**src/rtl/uart_hex_word_assembler.sv**
```systemverilog
// Collects ASCII hex characters from the UART RX strobe into one right-aligned word,
// presents it on a terminator, and flags bad characters, overflow, drops and timeout.
module uart_hex_word_assembler #(
  parameter int          NDIG   = 4,
  parameter logic [7:0]  TERM   = 8'h0D,
  parameter int          TO_CYC = 50000,
  localparam int         WW     = 4 * NDIG,
  localparam int         CW     = $clog2(NDIG + 1)
) (
  input  logic          clk,
  input  logic          rst_n,
  input  logic [7:0]    rx_data,
  input  logic          rx_vld,
  output logic [WW-1:0] word,
  output logic          word_vld,
  input  logic          word_rdy,
  output logic          err,
  output logic [1:0]    err_code,
  output logic          busy,
  output logic [CW-1:0] dig_cnt,
  output logic [2:0]    dbg_state
);

  localparam int TW = (TO_CYC > 1) ? $clog2(TO_CYC) : 1;
  localparam logic [TW-1:0] TO_LAST  = TW'(TO_CYC - 1);
  localparam logic [CW-1:0] CNT_MAX  = CW'(NDIG);
  localparam logic [1:0]    E_TIMEOUT = 2'd0;
  localparam logic [1:0]    E_BADCHR  = 2'd1;
  localparam logic [1:0]    E_OVFL    = 2'd2;
  localparam logic [1:0]    E_DROP    = 2'd3;

  typedef enum logic [2:0] {
    S_IDLE    = 3'd0,
    S_ACC     = 3'd1,
    S_FULL    = 3'd2,
    S_DISCARD = 3'd3,
    S_HOLD    = 3'd4
  } state_t;

  state_t        state_q;
  logic [WW-1:0] word_q;
  logic          word_vld_q;
  logic          err_q;
  logic [1:0]    err_code_q;
  logic [CW-1:0] dig_cnt_q;
  logic [TW-1:0] to_cnt_q;

  logic          is_hex;
  logic          is_term;
  logic [3:0]    hex_val;
  logic [WW-1:0] word_shift;
  logic [CW-1:0] cnt_inc;
  logic          to_hit;

  always_comb begin
    is_hex  = 1'b1;
    hex_val = 4'd0;
    if (rx_data >= 8'h30 && rx_data <= 8'h39)
      hex_val = rx_data[3:0];
    else if ((rx_data >= 8'h41 && rx_data <= 8'h46) || (rx_data >= 8'h61 && rx_data <= 8'h66))
      hex_val = rx_data[3:0] + 4'd9;
    else
      is_hex = 1'b0;
  end

  assign is_term    = (rx_data == TERM);
  assign word_shift = (word_q << 4) | WW'(hex_val);
  assign cnt_inc    = dig_cnt_q + CW'(1);
  assign to_hit     = (TO_CYC != 0) && (to_cnt_q == TO_LAST);

  always_ff @(posedge clk or negedge rst_n) begin
    if (!rst_n) begin
      state_q    <= S_IDLE;
      word_q     <= '0;
      word_vld_q <= 1'b0;
      err_q      <= 1'b0;
      err_code_q <= E_TIMEOUT;
      dig_cnt_q  <= '0;
      to_cnt_q   <= '0;
    end else begin
      err_q <= 1'b0;
      unique case (state_q)
        S_IDLE: begin
          // An empty line (bare terminator) is silently ignored here.
          if (rx_vld && !is_term) begin
            to_cnt_q <= '0;
            if (is_hex) begin
              word_q    <= word_shift;
              dig_cnt_q <= cnt_inc;
              state_q   <= (cnt_inc == CNT_MAX) ? S_FULL : S_ACC;
            end else begin
              err_q      <= 1'b1;
              err_code_q <= E_BADCHR;
              state_q    <= S_DISCARD;
            end
          end
        end
        S_ACC, S_FULL, S_DISCARD: begin
          if (rx_vld) begin
            to_cnt_q <= '0;
            if (is_term) begin
              if (state_q == S_DISCARD) begin
                word_q    <= '0;
                dig_cnt_q <= '0;
                state_q   <= S_IDLE;
              end else begin
                word_vld_q <= 1'b1;
                state_q    <= S_HOLD;
              end
            end else if (state_q != S_DISCARD) begin
              if (is_hex && state_q == S_ACC) begin
                word_q    <= word_shift;
                dig_cnt_q <= cnt_inc;
                if (cnt_inc == CNT_MAX) state_q <= S_FULL;
              end else begin
                err_q      <= 1'b1;
                err_code_q <= is_hex ? E_OVFL : E_BADCHR;
                state_q    <= S_DISCARD;
              end
            end
          end else if (to_hit) begin
            err_q      <= 1'b1;
            err_code_q <= E_TIMEOUT;
            word_q     <= '0;
            dig_cnt_q  <= '0;
            to_cnt_q   <= '0;
            state_q    <= S_IDLE;
          end else if (TO_CYC != 0) begin
            to_cnt_q <= to_cnt_q + TW'(1);
          end
        end
        S_HOLD: begin
          // Bytes arriving while the word waits are lost, even on the accept cycle.
          if (rx_vld) begin
            err_q      <= 1'b1;
            err_code_q <= E_DROP;
          end
          if (word_rdy) begin
            word_q     <= '0;
            dig_cnt_q  <= '0;
            word_vld_q <= 1'b0;
            state_q    <= S_IDLE;
          end
        end
        default: state_q <= S_IDLE;
      endcase
    end
  end

  assign word      = word_q;
  assign word_vld  = word_vld_q;
  assign err       = err_q;
  assign err_code  = err_code_q;
  assign dig_cnt   = dig_cnt_q;
  assign busy      = (state_q != S_IDLE);
  assign dbg_state = state_q;

endmodule

```
**config.mk**
```make
export PLATFORM = ihp-sg13g2
export DESIGN_NAME = uart_hex_word_assembler
export DESIGN_NICKNAME = d
export VERILOG_FILES = /design/src/rtl/uart_hex_word_assembler.sv
export SDC_FILE = /design/constraint.sdc
export NUM_CORES = 1
export LEC_CHECK = 0
export BUFFER_PORTS_ARGS = -buffer_cell sg13g2_buf_4
export CELL_PAD_IN_SITES_DETAIL_PLACEMENT = 0
export CELL_PAD_IN_SITES_GLOBAL_PLACEMENT = 1
export CORE_MARGIN = 25
export CORE_UTILIZATION = 49
export CTS_CLUSTER_SIZE = 4
export DETAILED_ROUTE_END_ITERATION = 10
export GPL_ROUTABILITY_DRIVEN = 0
export MAX_ROUTING_LAYER = Metal4
export PLACE_DENSITY = 0.94
export REMOVE_ABC_BUFFERS = 1
export SETUP_SLACK_MARGIN = 0.15
export SLEW_MARGIN = 0
export SYNTH_ARGS = -nofsm -noshare
export SYNTH_HDL_FRONTEND = slang
export SYNTH_SLANG_ARGS = --single-unit
```
**constraint.sdc**
```tcl
create_clock -name clk -period 4 [get_ports clk]
set_clock_uncertainty 0.05 [all_clocks]
set_input_delay 0.8 -clock clk [delete_from_list [all_inputs] [get_ports clk]]
set_output_delay 0.8 -clock clk [all_outputs]
set_load 0.05 [all_outputs]
```
# After elaboration in Yosys (flattened, before gate mapping)
# Index checks and enable logic that the tools add are counted.
dict set report totals {
  reg_bits 42
  in_bits 12
  word_cells 121
  out_inout_bits 27
}
dict set report op_classes {
  n_mux 62
  order_cmp 6
  n_eq_ne 24
  n_reduce_logical 18
  n_bitwise 1
  n_addsub 3
}
# op n
set op_table {}
lappend op_table {{two-way mux 16 bit} 12}
lappend op_table {{two-way mux 3 bit} 16}
lappend op_table {{one-hot mux 16 bit (3 select lines)} 1}
lappend op_table {{one-hot mux 16 bit (2 select lines)} 1}
lappend op_table {{two-way mux 2 bit} 11}
lappend op_table {{one-hot mux 3 bit (3 select lines)} 2}
lappend op_table {{adder 16 x 1 -> 16 bit (second input constant)} 1}
lappend op_table {{equality test 16 bit (second input constant)} 1}
lappend op_table {{>= comparator 8 x 7 -> 1 bit (second input constant)} 2}
lappend op_table {{<= comparator 8 x 7 -> 1 bit (second input constant)} 2}
lappend op_table {{!= test 2 bit (second input constant)} 8}
lappend op_table {{OR 16 x 4 -> 16 bit} 1}
lappend op_table {{AND reduction 8 bit} 2}
lappend op_table {{two-way mux 1 bit} 14}
lappend op_table {{!= test 3 bit (second input constant)} 4}
lappend op_table {{!= test 4 bit (second input constant)} 3}
lappend op_table {{AND reduction 5 bit} 2}
lappend op_table {{equality test 8 x 4 -> 1 bit (second input constant)} 1}
lappend op_table {{>= comparator 8 x 6 -> 1 bit (second input constant)} 1}
lappend op_table {{<= comparator 8 x 6 -> 1 bit (second input constant)} 1}
lappend op_table {{two-way mux 4 bit} 2}
lappend op_table {{equality test 3 x 2 -> 1 bit (second input constant)} 2}
lappend op_table {{equality test 3 bit (second input constant)} 2}
lappend op_table {{one-hot mux 2 bit (3 select lines)} 1}
lappend op_table {{15 further kinds} 21}

# Depth between registers and ports, before layout
# Gate-level depths: netlist (run 1).
dict set report logic_depth {
  word_depth 11
  ltp_mapped 9
  depth_no_buf 6
}

# Worst setup path before layout (run 1)
# No wires, ideal clock.
dict set report synth_path {
  path_type {input to register}
  startpoint {in rx_vld}
  endpoint {reg word_q[10], in the netlist word[10]}
  arrival_ns 1.900
  path_stages 9
  setup_ns 0.123
  path_buffers 4
  setup_slack_ns 1.927
  path_cell_list {buf_1 > or3_1 > buf_2 > a21oi_2 > or3_1 > buf_4 > nor2_2 > buf_8 > mux2_1}
}
dict set report synth_between {
  elab_chain_len 3
}
# item line
set synth_lines {}
lappend synth_lines {{from (decl)} 13} ;# input logic rx_vld,
lappend synth_lines {{logical AND 1 bit} 85} ;# if (rx_vld && !is_term) begin
lappend synth_lines {{!= test 2 bit (no line)} n/a}
lappend synth_lines {{AND reduction 8 bit (no line)} n/a}
lappend synth_lines {{to (signal assigned)} 88} ;# word_q <= word_shift;
lappend synth_lines {{to (signal assigned)} 112} ;# word_q <= word_shift;
lappend synth_lines {{to (decl)} 41} ;# logic [WW-1:0] word_q;
# Parallel ways exist; a longest one is shown, timed or not.
# A chain may end at the register's enable or synchronous reset.

# Worst setup path in the final report (run 1)
dict set report layout_path {
  startpoint {in rx_data[0]}
  endpoint {reg word_q[14], in the netlist word[14]}
}
dict set report layout_between {
  elab_chain_len 8
}
# item line
set layout_lines {}
lappend layout_lines {{from (decl)} 12} ;# input logic [7:0] rx_data,
lappend layout_lines {{>= comparator 8 x 7 -> 1 bit or <= comparator 8 x 7 -> 1 bit (tied branches)} 60} ;# else if ((rx_data >= 8'h41 && rx_data <= 8'h46) || (rx_data >= 8'h61 && rx_data <= 8'h66))
lappend layout_lines {{logical AND 1 bit} 60}
lappend layout_lines {{logical OR 1 bit} 60}
lappend layout_lines {{two-way mux 1 bit} 60}
lappend layout_lines {{two-way mux 1 bit} 58} ;# if (rx_data >= 8'h30 && rx_data <= 8'h39)
lappend layout_lines {{logical AND 1 bit} 111} ;# if (is_hex && state_q == S_ACC) begin
lappend layout_lines {{!= test 4 bit (no line)} n/a}
lappend layout_lines {{AND reduction 8 bit (no line)} n/a}
# Parallel ways exist; a longest one is shown, timed or not.

==> results of run 1 <==
-- power groups by stage --
stage               logic (mW)  clock network, mW  registers (mW)
global placement         0.327                  0           0.687
floorplan                0.135                  0           0.756
detailed placement       0.331                  0           0.687
global route             0.356              0.205           0.686
finish                   0.328              0.183           0.679
CTS                      0.331              0.188           0.680
-- routing by layer --
| layer | vias to the layer above | track usage, % | wire length (µm) |
|---|---|---|---|
| Metal1 | 1132 | - | - |
| Metal5 | - | - | 0 |
| Metal3 | 42 | 8.65 | 3580 |
| Metal4 | 0 | 0 | 107 |
| Metal2 | 921 | 14.6 | 4430 |
-- cells in the mapped netlist, types with 2 or more instances --
master	number	area, µm²
a21o_1	6	76.2
a21oi_1	22	200
a221oi_1	2	29.0
a22oi_1	6	65.1
and2_1	19	172
and3_1	2	25.4
buf_1	7	50.8
buf_2	2	18.1
dfrbpq_1	42	2060
inv_1	17	92.5
mux2_1	19	345
nand2_1	24	174
nand2b_1	5	45.4
nand3_1	13	118
nand4_1	10	109
nor2_1	17	123
nor2_2	2	21.8
nor2b_1	7	63.5
nor2b_2	3	38.1
nor3_1	4	36.3
nor4_1	2	21.8
o21ai_1	32	290
or2_1	3	27.2
or3_1	4	50.8
or4_1	2	29.0
-- cells in the final DEF (no fill, tap or decap) --
| cell type | count |
|---|---|
| a21o_1 | 6 |
| a21oi_1 | 22 |
| a21oi_2 | 1 |
| a221oi_1 | 2 |
| a22oi_1 | 6 |
| and2_1 | 19 |
| and3_1 | 2 |
| and4_1 | 1 |
| buf_1 | 19 |
| buf_4 | 47 |
| dfrbpq_1 | 42 |
| inv_1 | 23 |
| mux2_1 | 19 |
| nand2_1 | 24 |
| nand2b_1 | 5 |
| nand3_1 | 13 |
| nand3b_1 | 1 |
| nand4_1 | 10 |
| nor2_1 | 17 |
| nor2_2 | 2 |
| nor2b_1 | 7 |
| nor2b_2 | 3 |
| nor3_1 | 4 |
| nor4_1 | 2 |
| nor4_2 | 1 |
| o21ai_1 | 32 |
| or2_1 | 3 |
| or3_1 | 4 |
| or4_1 | 2 |
| xnor2_1 | 1 |
-- registers in the layout, summed over array words and instances, names as in the netlist --
signal,count
dbg_state,3
dig_cnt,3
err,1
err_code,2
to_cnt_q,16
word,16
word_vld,1
-- per-stage QoR --
| step | hold WS, ns | utilization [%] | cells |
|---|---|---|---|
| after detailed placement | 0.239 | 58.3 | 325 |
| after global placement | 0.242 | 58.3 | 325 |
| after global routing | 0.272 | 60.2 | 340 |
| after floorplan | 0.232 | - | 268 |
| after CTS | 0.252 | 60.2 | 340 |
| final | 0.251 | 60.2 | 340 |
-- final cells by class --
class / count / area [µm²] / area share [%]
clock buffer: 9 / 131 / 2.54
inverter: 17 / 92.5 / 1.80
timing repair buffer: 57 / 689 / 13.4
clock inverter: 6 / 32.7 / 0.635
multi-input combinational: 209 / 2140 / 41.6
sequential: 42 / 2060 / 40.0
-- worst register-to-register path, stage delays in order, from the launching register on --
cell and delay, ns:
dfrbpq_1 0.25, nand4_1 0.26, nor4_2 0.18, a21oi_2 0.18, or3_1 0.25, nor2_2 0.13, buf_1 0.21, buf_1 0.26
mux2_1 0.22
-- cells by family after synthesis --
logic type	count (synthesis)	synth area share [%]
buffers and inverters	28	4.54
and+or+nand+nor	120	25.1
muxes	19	7.84
AOI/OAI and AO/OA	69	15.3
xor gates and xnor gates	1	0.330
DFF	42	46.8
-- worst paths after layout --
kind	to	cells after the start	slack, ns	start
worst min-delay path	word_vld	2	0.25	word_vld
min in group asynchronous	word[0]	1	0.71	rst_n
worst max-delay path	word[14]	9	1.58	rx_data[0]
worst max register to register	word[14]	8	1.90	to_cnt_q[0]
worst min register to register	word_vld	2	0.25	word_vld
max in group asynchronous	to_cnt_q[14]	4	2.47	rst_n
==> impl_metrics.sql, run 1 <==
INSERT INTO impl_metrics (metric_group, metric, value, unit) VALUES
('placed_design', 'dp_hpwl', '6310', 'µm'),
('clock_network', 'clk_tree_root_cell', 'buf_4', ''),
('floorplanning', 'io_pins', '39', ''),
('clock_network', 'cts.path.max_buffers', '2', ''),
('critical_path', 'start_kind', 'input port', ''),
('grt', 'globalRouteTotalUtil', '7.84', '%'),
('timing', 'slew_viol_final', '0', ''),
('timing', 'setup_ws', '1.58', 'ns'),
('clock_network', 'postCtsSetupBuffers', '0', ''),
('grt', 'grt_pass1_vias', '2261', ''),
('synth', 'syn_area', '4400', 'µm²'),
('clock_network', 'holdBufCountCts', '0', ''),
('timing', 'fin_tns_setup', '0', 'ns'),
('pwr', 'max-vdd-ir-drop', '1850', 'µV'),
('timing', 'fmaxAchievable', '414', 'MHz'),
('final_layout', 'final_cell_area', '5140', 'µm²'),
('critical_path', 'setup.worst_path.end_class', 'flip-flop', ''),
('pwr', 'clkPwrFrac', '15.4', '%'),
('detailed_routing', 'drt_iter0_drc', '150', ''),
('detailed_routing', 'vias', '2095', ''),
('floorplanning', 'fp.dieArea', '20900', 'µm²'),
('floorplanning', 'dieHeight', '145', 'µm'),
('synth', 'synth.yosys.seq_area_share', '46.8', '%'),
('synth', 'synthesis.area_per_instance', '15.8', 'µm²'),
('pwr', 'p_leak', '236', 'nW'),
('pwr', 'pwr-share-comb', '27.6', '%'),
('grt', 'first_pass_grt_wire_length', '13900', 'µm'),
('placed_design', 'pre_cts_ws', '1.37', 'ns'),
('detailed_routing', 'routed_wire_length_per_instance', '23.9', 'µm'),
('critical_path', 'path_cells', 'buf_4 > nor2b_2 > nand4_1 > o21ai_1 > a22oi_1 > nor2_2 > buf_1 > buf_1 > mux2_1', ''),
('critical_path', 'path_delay_family', 'simple AND/OR/NAND/NOR gates', ''),
('clock_network', 'worst_setup_hold_path_clk_slew', '0.04', 'ns'),
('floorplanning', 'placeableCoreArea', '8530', 'µm²'),
('timing', 'period_minus_slack', '2.42', 'ns'),
('critical_path', 'critPathBufInv', '3', ''),
('pwr', 'p_int', '0.861', 'mW'),
('detailed_routing', 'routed_wl', '8120', 'µm'),
('outcome', 'outcome', 'completed', ''),
('clock_network', 'clk_latency', '0.23', 'ns'),
('timing', 'tightestPinTransition', '0.409', 'ns'),
('placed_design', 'placement.cell_area', '4980', 'µm²'),
('timing', 'rsz0062_at_grt', 'false', ''),
('timing', 'post-route-period-util', '60.4', '%'),
('final_layout', 'filler_cell_count', '473', ''),
('critical_path', 'critical_path_arrival', '2.48', 'ns'),
('clock_network', 'cts_buffers', '9', ''),
('timing', 'setup_viol_count_final', '0', ''),
('detailed_routing', 'post_route_drc_violation_count', '0', ''),
('floorplanning', 'floorplan.initialDensity', '51.5', '%'),
('synth', 'yosys_register_bits', '42', ''),
('critical_path', 'cp_slowest_stage_delay', '0.31', 'ns'),
('critical_path', 'cp_common_cell', 'buf_1', ''),
('critical_path', 'cp_data_required_time', '4.06', 'ns'),
('floorplanning', 'std_cell_rows', '24', ''),
('timing', 'hold_violations', '0', ''),
('critical_path', 'critical_path_peak_fanout', '8', ''),
('placed_design', 'port_buffers', '38', ''),
('grt', 'grt_antenna_before_repair', '0', ''),
('pwr', 'net-switching-power', '0.329', 'mW'),
('detailed_routing', 'postRouteAntennaNets', '0', ''),
('floorplanning', 'tap-cell-count', '0', ''),
('final_layout', 'areaGrowthSynthToFinish', '17.0', '%'),
('flow_run', 'cap_violations', '0', ''),
('critical_path', 'cpMaxStageDelayCell', 'nand4_1', ''),
('worst_hold_path', 'min-delay-path-class', 'reg2reg', ''),
('critical_path', 'worst-setup-path-type', 'in2reg', ''),
('synth', 'synthDistinctLibCells', '32', ''),
('clock_network', 'clock-sinks', '42', ''),
('grt', 'globalRoute.totalOverflow', '0', ''),
('final_layout', 'drive_above_1_share', '15.9', '%'),
('timing', 'worst_slew_margin_rel', '83.7', '%');
Note: power is estimated with default switching activity, not from simulation.
==> run 2, diff against run 1 <==
CORE_UTILIZATION = 45   (was 49)
PLACE_DENSITY = 0.88   (was 0.94)
clock period = 2.29 ns   (was 4 ns; I/O delays follow)
==> run 2 against run 1 <==
Compared with the run above: global-route usage shrank 0.41 points; combinational power rose by 76%; via count is 0.91% higher; non-clock buffer count rose by 2; setup slack lost 1.1 ns; cell count rose by 0.59%; sequential power up 74%; hold slack better by 0.013 ns; flip-flop and latch count is the same; clock power increased by 75%; largest power group unchanged; highest routed layer unchanged.
==> impl_metrics.sql, run 2 (synthesis results as in run 1) <==
INSERT INTO impl_metrics (metric_group, metric, value, unit) VALUES
('timing', 'slew_viol_final', '0', ''),
('outcome', 'outcome', 'completed', ''),
('clock_network', 'postCtsSetupBuffers', '0', ''),
('pwr', 'max-vdd-ir-drop', '3290', 'µV'),
('grt', 'first_pass_grt_wire_length', '13400', 'µm'),
('critical_path', 'timing.critical_path.depth', '7', ''),
('detailed_routing', 'drt_pass1_iterations', '4', ''),
('pwr', 'net-switching-power', '0.575', 'mW'),
('detailed_routing', 'drt_iter0_drc', '102', ''),
('final_layout', 'layout.cells.non_filler', '342', ''),
('critical_path', 'r2r_end', 'word[12]', ''),
('final_layout', 'multiInputGateArea', '2140', 'µm²'),
('detailed_routing', 'postRouteAntennaNets', '0', ''),
('timing', 'tightestPinTransition', '0.353', 'ns'),
('clock_network', 'holdBufCountCts', '0', ''),
('grt', 'globalRouteTotalUtil', '7.42', '%'),
('floorplanning', 'fp.dieArea', '22200', 'µm²'),
('critical_path', 'cp_endpoint', 'word[12]', ''),
('timing', 'fin_tns_setup', '0', 'ns'),
('critical_path', 'cpMaxStageDelayCell', 'nand4_1', ''),
('critical_path', 'worst_r2r_startpoint', 'to_cnt_q[0]', ''),
('critical_path', 'critical_path_arrival', '1.87', 'ns'),
('final_layout', 'drive_above_1_share', '16.1', '%'),
('critical_path', 'path_delay_family', 'simple AND/OR/NAND/NOR gates', ''),
('final_layout', 'layout.cells.most_common', 'buf_4', ''),
('clock_network', 'clk_latency', '0.22', 'ns'),
('critical_path', 'rrSetupSlack', '0.48', 'ns'),
('critical_path', 'worst-setup-path-type', 'reg2reg', ''),
('grt', 'grt_antenna_before_repair', '0', ''),
('grt', 'globalRoute.totalOverflow', '0', ''),
('flow_run', 'cap_violations', '0', ''),
('floorplanning', 'placeableCoreArea', '9300', 'µm²'),
('critical_path', 'timing.reg2reg.worst_path_depth', '7', ''),
('grt', 'grt_pass1_vias', '2178', ''),
('clock_network', 'clk_tree_root_cell', 'buf_4', ''),
('critical_path', 'critical_path_peak_fanout', '8', ''),
('clock_network', 'cts_buffers', '9', ''),
('critical_path', 'path_cells', 'nand4_1 > nor4_2 > a21oi_2 > or3_1 > nor2_2 > buf_1 > mux2_1', ''),
('floorplanning', 'tap-cell-count', '0', ''),
('worst_hold_path', 'holdPathStages', '2', ''),
('clock_network', 'cts_htree_levels', '3', ''),
('clock_network', 'cts.path.max_buffers', '2', ''),
('placed_design', 'post-place-cells', '327', ''),
('timing', 'period_minus_slack', '1.81', 'ns'),
('pwr', 'p_int', '1.51', 'mW'),
('critical_path', 'cp_slowest_stage_delay', '0.26', 'ns'),
('pwr', 'pwr_density_cell', '403', 'nW/µm²'),
('clock_network', 'cts_tree', 'done', ''),
('timing', 'pins_over_their_fanout_limit', '0', ''),
('critical_path', 'critPathBufInv', '1', ''),
('final_layout', 'final_nets', '350', ''),
('pwr', 'clkPwrFrac', '15.4', '%'),
('pwr', 'pwr-share-comb', '27.7', '%'),
('critical_path', 'cp_data_required_time', '2.35', 'ns'),
('worst_hold_path', 'min-delay-path-class', 'reg2reg', ''),
('final_layout', 'filler_cell_count', '541', ''),
('pwr', 'p_leak', '283', 'nW'),
('critical_path', 'crit_path_start', 'to_cnt_q[0]', ''),
('detailed_routing', 'routed_wire_length_per_instance', '23.8', 'µm'),
('timing', 'setup_viol_count_final', '0', ''),
('final_layout', 'antenna-diode-count', '0', ''),
('placed_design', 'port_buffers', '38', ''),
('grt', 'maximum_number_of_pins_on_one_net_before_global_route_repair', '9', ''),
('detailed_routing', 'routed_wl', '8150', 'µm'),
('critical_path', 'start_kind', 'flip-flop', ''),
('timing', 'hold_violations', '0', ''),
('pwr', 'netSwitchingFraction', '27.6', '%'),
('final_layout', 'most-common-layout-cells', 'buf_4 (47), dfrbpq_1 (42), o21ai_1 (32), nand2_1 (24), inv_1 (23)', ''),
('clock_network', 'worst_setup_hold_path_clk_slew', '0.04', 'ns'),
('floorplanning', 'io_pins', '39', ''),
('critical_path', 'setup.worst_path.end_class', 'flip-flop', ''),
('clock_network', 'cts.repair.resized', '0', ''),
('timing', 'worst_slew_margin_rel', '85.9', '%'),
('placed_design', 'dp_hpwl', '6410', 'µm'),
('floorplanning', 'std_cell_rows', '25', ''),
('detailed_routing', 'vias', '2114', ''),
('timing', 'rsz0062_at_grt', 'false', ''),
('clock_network', 'clock-sinks', '42', ''),
('floorplanning', 'floorplan.initialDensity', '47.3', '%'),
('final_layout', 'final-seq-area', '2060', 'µm²'),
('floorplanning', 'dieHeight', '149', 'µm'),
('timing', 'post-route-period-util', '78.9', '%'),
('detailed_routing', 'avgViaCountPerCell', '6.18', ''),
('final_layout', 'areaGrowthSynthToFinish', '17.3', '%'),
('floorplanning', 'floorplan.die.width', '149', 'µm'),
('timing', 'fmaxAchievable', '553', 'MHz'),
('pwr', 'pwr-share-seq', '56.9', '%'),
('detailed_routing', 'post_route_drc_violation_count', '0', '');
-- run 2: cell types whose count changed in the layout (fill, tap and decap cells not counted), sizes merged --
| cell | delta |
|---|---|
| buf | +2 |
-- run 2: tightest hold or removal path: stages (launching register included) --
cell and delay, ns:
dfrbpq_1 0.20, a21oi_1 0.05, a21oi_1 0.03
-- run 2: power by group through the flow --
stage	combinational (mW)	clock, mW	sequential (mW)
2_1_floorplan	0.236	0	1.32
3_3_place_gp	0.577	0	1.20
3_5_place_dp	0.584	0	1.20
4_1_cts	0.585	0.332	1.18
5_1_grt	0.629	0.365	1.19
6_report	0.576	0.321	1.18
-- run 2: metrics by stage --
step / hold WS (ns) / utilization [%] / setup WS, ns / power (mW) / instance area [µm²]
2_1_floorplan: 0.232 / - / 0.318 / 1.56 / 4290
3_3_place_gp: 0.252 / 53.7 / 0.418 / 1.77 / 5000
3_5_place_dp: 0.251 / 53.7 / 0.417 / 1.78 / 5000
4_1_cts: 0.263 / 55.5 / 0.466 / 2.10 / 5160
5_1_grt: 0.293 / 55.5 / 0.283 / 2.19 / 5160
6_report: 0.263 / 55.5 / 0.483 / 2.08 / 5160
-- run 2: worst min path at each step --
| stage | from | endpoint | slack [ns] |
|---|---|---|---|
| global placement | word_vld | word_vld | 0.25 |
| detailed placement | word_vld | word_vld | 0.25 |
| finish | word_vld | word_vld | 0.26 |
| floorplan | to_cnt_q[7] | to_cnt_q[7] | 0.23 |
| global route | err_code[0] | err_code[0] | 0.29 |
| CTS | word_vld | word_vld | 0.26 |
-- run 2: routing by layer --
| metal | GRT usage [%] | wire length (µm) | up-vias |
|---|---|---|---|
| Metal1 | - | - | 1136 |
| Metal5 | - | 0 | - |
| Metal4 | 0.0419 | 161 | 0 |
| Metal3 | 8.61 | 3690 | 32 |
| Metal2 | 13.2 | 4300 | 946 |
-- run 2: final cells by class --
cell class	count	area share (%)
clock buffer	9	2.53
clock inverter	6	0.633
inverter	17	1.79
multi-input combinational	209	41.5
sequential	42	39.9
timing repair buffer	59	13.7
==> run 3, diff against run 2 <==
clock period = 1.7 ns   (was 2.29 ns; I/O delays follow)
==> run 3 against run 2 <==
Compared with the run above: die area unchanged; clock power up 33%; critical path depth unchanged; utilization up 1.8 points; global-route usage down 0.41 points; power up 37%; via count up 1.8%; maximum frequency up 24%; hold slack worse by 0.018 ns; register-to-register slack worse by 0.24 ns; clock-buffer cell count unchanged.
==> impl_metrics.sql, run 3 (synthesis results as in run 1) <==
INSERT INTO impl_metrics (metric_group, metric, value, unit) VALUES
('floorplanning', 'io_pins', '39', ''),
('worst_hold_path', 'min-delay-path-class', 'reg2reg', ''),
('timing', 'worst_slew_margin_rel', '84.0', '%'),
('grt', 'grt_antenna_before_repair', '0', ''),
('critical_path', 'critPathBufInv', '1', ''),
('grt', 'globalRouteTotalUtil', '7.02', '%'),
('floorplanning', 'fp.dieArea', '22200', 'µm²'),
('final_layout', 'final_nets', '364', ''),
('clock_network', 'cts_htree_levels', '3', ''),
('final_layout', 'final_cell_area', '5320', 'µm²'),
('grt', 'globalRoute.totalOverflow', '0', ''),
('timing', 'fin_tns_setup', '0', 'ns'),
('timing', 'pins_over_their_fanout_limit', '0', ''),
('placed_design', 'pre_cts_ws', '0.103', 'ns'),
('pwr', 'max-vdd-ir-drop', '4730', 'µV'),
('final_layout', 'filler_cell_count', '521', ''),
('timing', 'setup_ws', '0.245', 'ns'),
('detailed_routing', 'routed_wire_length_per_instance', '22.7', 'µm'),
('grt', 'maximum_number_of_pins_on_one_net_before_global_route_repair', '9', ''),
('clock_network', 'clk_tree_root_cell', 'buf_4', ''),
('final_layout', 'layout_utilization', '57.2', '%'),
('final_layout', 'final-seq-area', '2060', 'µm²'),
('outcome', 'outcome', 'completed', ''),
('floorplanning', 'placeableCoreArea', '9300', 'µm²'),
('timing', 'slew_viol_final', '0', ''),
('critical_path', 'critical_path_arrival', '1.52', 'ns'),
('flow_run', 'cap_violations', '0', ''),
('floorplanning', 'tap-cell-count', '0', ''),
('detailed_routing', 'avgViaCountPerCell', '6.04', ''),
('timing', 'fmaxAchievable', '687', 'MHz'),
('detailed_routing', 'drt_iter0_drc', '158', ''),
('critical_path', 'cpMaxStageDelayCell', 'dfrbpq_2', ''),
('detailed_routing', 'postRouteAntennaNets', '0', ''),
('clock_network', 'holdBufCountCts', '0', ''),
('critical_path', 'critical_path_peak_fanout', '8', ''),
('grt', 'first_pass_grt_wire_length', '12800', 'µm'),
('detailed_routing', 'drt_pass1_iterations', '5', ''),
('critical_path', 'cp_data_required_time', '1.77', 'ns'),
('timing', 'period_minus_slack', '1.46', 'ns'),
('timing', 'post-route-period-util', '85.6', '%'),
('final_layout', 'multiInputGateArea', '2150', 'µm²'),
('timing', 'rsz0062_at_grt', 'false', ''),
('critical_path', 'path_cells', 'nand4_1 > nor4_2 > a21oi_2 > or3_1 > nor2_2 > buf_8 > mux2_1', ''),
('critical_path', 'path_delay_family', 'simple AND/OR/NAND/NOR gates', ''),
('detailed_routing', 'post_route_drc_violation_count', '0', ''),
('floorplanning', 'floorplan.initialDensity', '47.3', '%'),
('detailed_routing', 'vias', '2152', ''),
('final_layout', 'antenna-diode-count', '0', ''),
('critical_path', 'cp_slowest_stage_delay', '0.21', 'ns'),
('final_layout', 'areaGrowthSynthToFinish', '21.0', '%'),
('placed_design', 'placement.cell_area', '5090', 'µm²'),
('critical_path', 'rrSetupSlack', '0.24', 'ns'),
('critical_path', 'start_kind', 'flip-flop', ''),
('placed_design', 'dp_hpwl', '6340', 'µm'),
('placed_design', 'port_buffers', '38', ''),
('floorplanning', 'std_cell_rows', '25', ''),
('clock_network', 'cts_buffers', '9', ''),
('clock_network', 'cts.path.max_buffers', '2', ''),
('timing', 'hold_violations', '0', ''),
('floorplanning', 'floorplan.die.width', '149', 'µm'),
('clock_network', 'clock-sinks', '42', ''),
('timing', 'tightestPinTransition', '0.402', 'ns'),
('pwr', 'p_leak', '277', 'nW'),
('critical_path', 'setup.worst_path.end_class', 'flip-flop', ''),
('grt', 'grt_pass1_vias', '2215', ''),
('detailed_routing', 'metal3WireLength', '3640', 'µm'),
('detailed_routing', 'routed_wl', '8080', 'µm'),
('floorplanning', 'dieHeight', '149', 'µm'),
('final_layout', 'drive_above_1_share', '18.0', '%'),
('clock_network', 'worst_setup_hold_path_clk_slew', '0.04', 'ns'),
('timing', 'hold_ws', '0.246', 'ns'),
('detailed_routing', 'routed-wl-metal4', '103', 'µm'),
('timing', 'setup_viol_count_final', '0', ''),
('pwr', 'pwr_density_cell', '535', 'nW/µm²'),
('final_layout', 'most-common-layout-cells', 'buf_4 (48), dfrbpq_1 (39), o21ai_1 (32), buf_1 (30), nand2_1 (24)', ''),
('final_layout', 'layout.cells.most_common', 'buf_4', ''),
('clock_network', 'cts_tree', 'done', ''),
('clock_network', 'clk_latency', '0.23', 'ns'),
('critical_path', 'worst-setup-path-type', 'reg2reg', ''),
('detailed_routing', 'wl_metal2', '4340', 'µm');
[run 3: cell count changes in the layout (fill, tap and decap cells not counted)]
cell,before,now
dfrbpq_2,0,3
buf_1,20,30
buf_4,47,48
nor2_1,17,16
nor4_2,1,2
nor4_1,2,1
buf_8,0,2
dfrbpq_1,42,39
buf_2,1,2
nor2_2,2,3
[run 3: per-layer routing]
metal   track usage (%)  part of all wire [%]  vias to the layer above
Metal5                -                     0                        -
Metal4                0                   1.3                        0
Metal3             8.29                    45                       24
Metal2             12.4                    54                      963
Metal1                -                     -                     1165
[run 3: final cells by class]
class | instances | share of cell area [%]
clock buffers | 9 | 2.45
clock inverters | 6 | 0.614
inverters | 17 | 1.74
multi-input cells | 209 | 40.5
flip-flops and latches | 42 | 38.8
repair buffers | 73 | 16.0
[run 3: worst reg2reg max path, stage delays in order (launching register included)]
cell	delay, ns
dfrbpq_2	0.21
nand4_1	0.17
nor4_2	0.17
a21oi_2	0.12
or3_1	0.20
nor2_2	0.14
buf_8	0.13
mux2_1	0.15
[run 3: timing repair]
item / 4_1_cts / 5_1_grt
cloned: 0 / 0
endpoints found under the hold margin: 0 / 0
gates resized for setup: 1 / 6
setup endpoints to repair: 15 / 17
pin swaps: 0 / 3
setup buffers: 0 / 4
[run 3: through the flow]
| step | total power [mW] | std cells |
|---|---|---|
| 6_report | 2.85 | 356 |
| 5_1_grt | 2.98 | 356 |
| 3_3_place_gp | 2.42 | 337 |
| 2_1_floorplan | 2.10 | 268 |
| 4_1_cts | 2.85 | 352 |
| 3_5_place_dp | 2.42 | 337 |
[run 3: path summary, 6_finish.rpt]
| path | from | to | depth (start not counted) |
|---|---|---|---|
| max reg2reg | to_cnt_q[3] | word[15] | 7 |
| min | to_cnt_q[2] | to_cnt_q[2] | 1 |
| min in group asynchronous | rst_n | word[13] | 1 |
| max in group asynchronous | rst_n | word[0] | 3 |
| max | to_cnt_q[3] | word[15] | 7 |
| min reg2reg | to_cnt_q[2] | to_cnt_q[2] | 1 |
[run 3: report_power, final]
| part | switching [mW] | internal [mW] | total, mW |
|---|---|---|---|
| Clock | 0.223 | 0.205 | 0.428 |
| Sequential | 0.0737 | 1.52 | 1.59 |
| Combinational | 0.482 | 0.343 | 0.826 |
| Total | 0.779 | 2.07 | 2.85 |
